===== config.mk =====
export PLATFORM = ihp-sg13g2
export DESIGN_NAME = ksa_sub_pipe
export DESIGN_NICKNAME = d
export VERILOG_FILES = /design/src/rtl/ksa_sub_pipe.sv
export SDC_FILE = /design/constraint.sdc
export NUM_CORES = 2
export LEC_CHECK = 0
export BUFFER_PORTS_ARGS = -buffer_cell sg13g2_buf_2
export CORE_MARGIN = 18
export CORE_UTILIZATION = 55
export DETAILED_ROUTE_END_ITERATION = 10
export GPL_TIMING_DRIVEN = 0
export PLACE_DENSITY = 0.74
export SETUP_SLACK_MARGIN = 0.4
export SKIP_CTS_REPAIR_TIMING = 1
export SLEW_MARGIN = 40
export SYNTH_ARGS = -nofsm -noshare
export SYNTH_HDL_FRONTEND = slang
export SYNTH_SLANG_ARGS = --single-unit

===== constraint.sdc =====
create_clock -name clk -period 1.4 [get_ports clk]
set_clock_uncertainty 0.15 [all_clocks]
set_input_delay 0.28 -clock clk [delete_from_list [all_inputs] [get_ports clk]]
set_output_delay 0.28 -clock clk [all_outputs]
set_load 0.005 [all_outputs]

===== src/rtl/ksa_sub_pipe.sv =====
// Pipelined Kogge-Stone subtractor: d = a - b - bin computed as a + ~b + ~bin,
// with one register per prefix level and a single global stall enable.
module ksa_sub_pipe #(
    parameter int BITS   = 64,
    parameter int LEVELS = 6
) (
    input  logic            clk,
    input  logic            rst_n,
    input  logic [BITS-1:0] a,
    input  logic [BITS-1:0] b,
    input  logic            bin,
    input  logic            in_valid,
    output logic            in_ready,
    output logic [BITS-1:0] d,
    output logic            bout,
    output logic            ov,
    output logic            out_valid,
    input  logic            out_ready
);

    // Handshake: a transfer happens on a rising edge where valid & ready are
    // both high; the whole pipe moves only when the output slot is empty or
    // being taken, so in_ready is that same enable (no bubble compression).
    logic            w_en;

    logic [BITS-1:0] w_p_in;
    logic [BITS-1:0] w_g_in;
    logic [BITS-1:0] w_p_nx [1:LEVELS];
    logic [BITS-1:0] w_g_nx [1:LEVELS];
    logic [BITS-1:0] w_d;

    // Index 0 is the operand stage, index k the result of prefix level k.
    logic [BITS-1:0] r_p    [0:LEVELS];
    logic [BITS-1:0] r_g    [0:LEVELS];
    logic [BITS-1:0] r_p0   [0:LEVELS];
    logic            r_cin  [0:LEVELS];
    logic            r_amsb [0:LEVELS];
    logic            r_bmsb [0:LEVELS];
    logic [LEVELS:0] r_vld;

    logic [BITS-1:0] r_d;
    logic            r_bout;
    logic            r_ov;
    logic            r_ovld;

    assign w_en      = ~r_ovld | out_ready;
    assign in_ready  = w_en;
    assign d         = r_d;
    assign bout      = r_bout;
    assign ov        = r_ov;
    assign out_valid = r_ovld;

    // Carry-in ~bin is folded into G[0] so the tree needs no separate cin path.
    always_comb begin
        w_p_in    = a ^ ~b;
        w_g_in    = a & ~b;
        w_g_in[0] = (a[0] & ~b[0]) | (w_p_in[0] & ~bin);
    end

    always_comb begin
        for (int k = 1; k <= LEVELS; k++) begin
            w_p_nx[k] = r_p[k-1];
            w_g_nx[k] = r_g[k-1];
            for (int i = (1 << (k - 1)); i < BITS; i++) begin
                w_p_nx[k][i] = r_p[k-1][i] & r_p[k-1][i-(1 << (k - 1))];
                w_g_nx[k][i] = r_g[k-1][i] | (r_p[k-1][i] & r_g[k-1][i-(1 << (k - 1))]);
            end
        end
    end

    // Sum bit i uses the carry into bit i: cin for bit 0, Gfinal[i-1] above.
    assign w_d = r_p0[LEVELS] ^ {r_g[LEVELS][BITS-2:0], r_cin[LEVELS]};

    always_ff @(posedge clk or negedge rst_n) begin
        if (!rst_n) begin
            for (int k = 0; k <= LEVELS; k++) begin
                r_p[k]    <= '0;
                r_g[k]    <= '0;
                r_p0[k]   <= '0;
                r_cin[k]  <= 1'b0;
                r_amsb[k] <= 1'b0;
                r_bmsb[k] <= 1'b0;
            end
            r_vld  <= '0;
            r_d    <= '0;
            r_bout <= 1'b0;
            r_ov   <= 1'b0;
            r_ovld <= 1'b0;
        end else if (w_en) begin
            r_p[0]    <= w_p_in;
            r_g[0]    <= w_g_in;
            r_p0[0]   <= w_p_in;
            r_cin[0]  <= ~bin;
            r_amsb[0] <= a[BITS-1];
            r_bmsb[0] <= b[BITS-1];
            for (int k = 1; k <= LEVELS; k++) begin
                r_p[k]    <= w_p_nx[k];
                r_g[k]    <= w_g_nx[k];
                r_p0[k]   <= r_p0[k-1];
                r_cin[k]  <= r_cin[k-1];
                r_amsb[k] <= r_amsb[k-1];
                r_bmsb[k] <= r_bmsb[k-1];
            end
            r_vld  <= {r_vld[LEVELS-1:0], in_valid};
            r_d    <= w_d;
            r_bout <= ~r_g[LEVELS][BITS-1];
            r_ov   <= (r_amsb[LEVELS] ^ r_bmsb[LEVELS]) & (r_amsb[LEVELS] ^ w_d[BITS-1]);
            r_ovld <= r_vld[LEVELS];
        end
    end

endmodule

## Word-level counts from Yosys, hierarchy flattened

Cells that the tools add are included.

| storage, ports and cells | value |
|---|---|
| memories kept | 0 |
| register bits | 1311 |
| logic and storage cells | 991 |
| bits in writable memories | 0 |
| output and inout port bits | 68 |
| latch bits | 0 |
| input bits | 133 |
| memory bits (read-only) | 0 |

| cells by class | value |
|---|---|
| $add $sub $neg | 0 |
| eq/ne operators | 0 |
| bitwise gates (word level) | 946 |
| reduce and logical (&&, ||, !) cells | 0 |
| $mul | 0 |
| order comparisons | 0 |
| div/mod/pow operators | 0 |
| shifts and indexed selects | 0 |
| multiplexer cells | 0 |

Operators by type and width:

| kind | count |
|---|---|
| AND 1 bit | 613 |
| OR 1 bit | 323 |
| XOR 64 bit | 2 |
| AND 64 bit | 1 |
| inverter 64 bit | 1 |
| inverter 1 bit | 4 |
| XOR 1 bit | 2 |

## Longest topological paths before layout

| logic depth | value |
|---|---|
| depth in word-level cells | 4 |
| depth in mapped cells | 8 |
| gate-level depth less buffers | 4 |

## Least setup slack after synthesis

Ideal clock, no wire load.

| timing | value |
|---|---|
| path kind | input-to-output |
| from | in out_ready |
| to | out in_ready |
| setup slack | 0.226 ns |
| data required time | 0.970 ns |
| path buffers | 4 |
| arrival time | 0.744 ns |
| cell stages on the path | 6 |
| path through | nor2b_2 buf_8 inv_8 buf_16 buf_8 buf_4 |

| on the way | value |
|---|---|
| longest elaborated chain between the ends | 1 |

Ends and longest elaborated chain:

| element | RTL line | RTL |
|---|---|---|
| start: declaration | 18 | `input logic out_ready` |
| OR 1 bit | 46 | `assign w_en = ~r_ovld \| out_ready;` |
| end: declaration | 13 | `output logic in_ready,` |

No other way between the ends.

## Final worst setup path

| timing | value |
|---|---|
| from | reg r_ovld (netlist: out_valid) |
| to | reg r_p0[218] (netlist name) |

| on the way | value |
|---|---|
| longest elaborated chain between the ends | 2 |

Ends and longest elaborated chain:

| element | RTL line | RTL |
|---|---|---|
| start: declaration | 44 | `logic r_ovld;` |
| start signal: assignment | 108 | `r_ovld <= r_vld[LEVELS];` |
| inverter 1 bit | 46 |  |
| OR 1 bit | 46 |  |
| end signal: indexed assignment | 99 | `r_p0[k] <= r_p0[k-1];` |
| end: declaration | 35 | `logic [BITS-1:0] r_p0 [0:LEVELS];` |

No other way between the ends.
A chain may end at the register's enable or synchronous reset.

==> out/metrics.cfg <==
[critical_path]
worstPathMaxFanout = 8
worst_setup_path_start_kind = flop
arrival_ns = 1.81
worstSetupEndpointType = flop
r2r-end = r_p0[218]
crit_start = out_valid
endpoint = r_p0[218]
cp.required_ns = 1.53
timing.rr.start = out_valid
ff2ff_setup_slack_ns = -0.27
r2r_cells = 9
path_class = flop to flop

[synthesis]
yosysWarnings = 1
synth_top_cell_by_area = dfrbpq_1
ys_ff_latch = 1249
avgSynthCellArea_um2 = 21.9
yosysSeqAreaShare_pct = 64.4
syn-num-nets = 4471
synth.top_cell.area_share_pct = 64.4
synth_area_mm2 = 0.0950
ys_types = 19
syn_inst = 4338
ys_top_cells_by_area = dfrbpq_1 (64%), mux2_1 (9.1%), o21ai_1 (6.8%)

[timing]
setup_viol = 1044
maxSlewViolCount = 0
max_slew_margin_pct = 86.4
max_freq_ghz = 0.597
final_hold_viol_count = 0
rsz0062_at_grt = true
finalCritPeriodShare_pct = 120
drv_fanout = 1
min_period_ns = 1.67
worst_pin_slew_ns = 0.342
fin_ws_ns = -0.275
holdWs_ns = 0.127

[cts]
cts_htree_levels = 5
cts_buffers = 206
root_buffer = buf_16
cts.clk_slew.worst_paths_ns = 0.02
clock_latency_ns = 0.41
cts_sinks = 1249
cts_buffer_depth = 4
cts_tree = done

[routing]
viasPerCell = 6.73
ant_nets = 0
routed_wl_mm = 207
initialDrtViolationCount = 2512
wl_per_cell_um = 38.5
firstDrtPassIters = 5
drc = 0
vias = 36172

[place]
dp_hpwl_mm = 158
dp_slack_ns = -1.20
io_buffers = 200
place_congestion = 0.493

[outcome]
outcome = complete, but fails checks
violations = fanout limit, setup timing

[global_route]
antenna_found_initial = 6
grt-ovfl-total = 0
grt_max_degree = 17
gr-usage-metal3_pct = 21.0
globalRouteTotalUtil_pct = 12.7
metal2_usage_pct = 29.8
grt_pass1_vias = 36557
grt_pass1_wl_mm = 296
gr-usage-metal4_pct = 0.813
top_usage_layer = Metal2

[cells_and_area]
drive_gt1_share_pct = 15.6
nFillCells = 7110
area_growth_pct = 20.6
finalNetCount = 5503

[die]
dieWidth_um = 452
num_rows = 109
dieHeight_um = 452
n_tap_cell = 0
core-area_mm2 = 0.171
ios = 201
start_util_pct = 55.5
die-area_mm2 = 0.204

[pwr]
p_leak_uw = 4.63
power_density_mw_per_mm2 = 1160
ir_drop_mv = 35.5

[hold_path]
min_path_type = flop to flop

[flow_run]
drv_cap = 0

==> power by group <==
group	total (uW)	switching, uW	internal, uW
clock network	32500	10700	21800
logic	24600	11200	13300
registers	75700	8090	67600
total	133000	30000	103000
==> critical path, stage by stage, from the launching register on <==
cell and delay [ns]:
dfrbpq_2 0.18, nor2b_2 0.09, buf_8 0.10, inv_8 0.03
buf_16 0.07, buf_1 0.18, buf_16 0.17, buf_16 0.09
buf_1 0.24, mux2_1 0.23
==> cells in the mapped netlist (all sizes together) <==
| library cell | instances |
|---|---|
| xnor2 | 64 |
| a21oi | 387 |
| inv | 259 |
| nor2b | 2 |
| nand2b | 67 |
| o21ai | 708 |
| xor2 | 63 |
| nor2 | 66 |
| nand2 | 450 |
| mux2 | 476 |
| buf | 289 |
| dfrbpq | 1249 |
| nand3 | 258 |
==> kinds of logic after synthesis <==
| kind of cell | after synthesis | share of synthesized area (%) |
|---|---|---|
| flops | 1249 | 64.4 |
| compound gates | 1095 | 10.5 |
| simple gates | 843 | 7.07 |
| buf+inv | 548 | 7.03 |
| mux | 476 | 9.09 |
| xor+xnor | 127 | 1.94 |
==> placed cells by master (no fill, tap or decap), drive strengths merged, types with 63 or more instances in the layout <==
master / count
nand3: 258
inv: 260
nand2b: 67
dfrbpq: 1249
xnor2: 64
nand2: 450
o21ai: 708
xor2: 63
buf: 1193
nor2: 66
mux2: 476
dlygate4sd3: 130
a21oi: 387
==> through the flow <==
step	instance area (um^2)	util (%)	TNS, ns	cells	power, uW
detailed placement	101000	58.9	-1133.26	4977	98600
floorplan	95800	-	0	4338	87900
CTS	110000	64.5	-493.50	5188	131000
global placement	97600	57.1	-	4538	99200
global route	115000	67.0	-258.86	5375	137000
finish	115000	67.0	-130.67	5375	133000
==> final cells by class <==
cell class	count	area, um^2	area share [%]
flip-flops and latches	1249	61200	53.4
multi-input cells	2541	27500	24.0
clock buffers	210	9530	8.31
repair buffers	824	8940	7.80
plain buffers	289	5950	5.19
inverters	259	1420	1.24
diodes	2	10.9	0.00950
clock inverters	1	5.44	0.00475
==> sequential cells by signal, summed over array words and instances (netlist names) <==
signal / count
r_g: 448
r_p0: 379
r_p: 327
d: 64
r_amsb: 7
r_bmsb: 7
r_cin: 7
r_vld: 7
bout: 1
out_valid: 1
ov: 1
==> worst min path at each step <==
stage	from	end	slack (ns)	cells after the start
floorplan	r_g[63]	bout	0.11	1
global placement	r_g[63]	bout	0.12	1
detailed placement	r_g[63]	bout	0.12	1
CTS	bin	r_cin[6]	-0.23	2
global route	d[14]	d[14]	0.14	2
finish	d[23]	d[23]	0.13	2
==> layer usage <==
layer | part of all wire [%] | routed length (um)
Metal2 | 50 | 103000
Metal4 | 4.7 | 9840
Metal5 | 0.17 | 356
Metal3 | 45 | 94000
No activity file was read; power rests on OpenSTA's default activity.
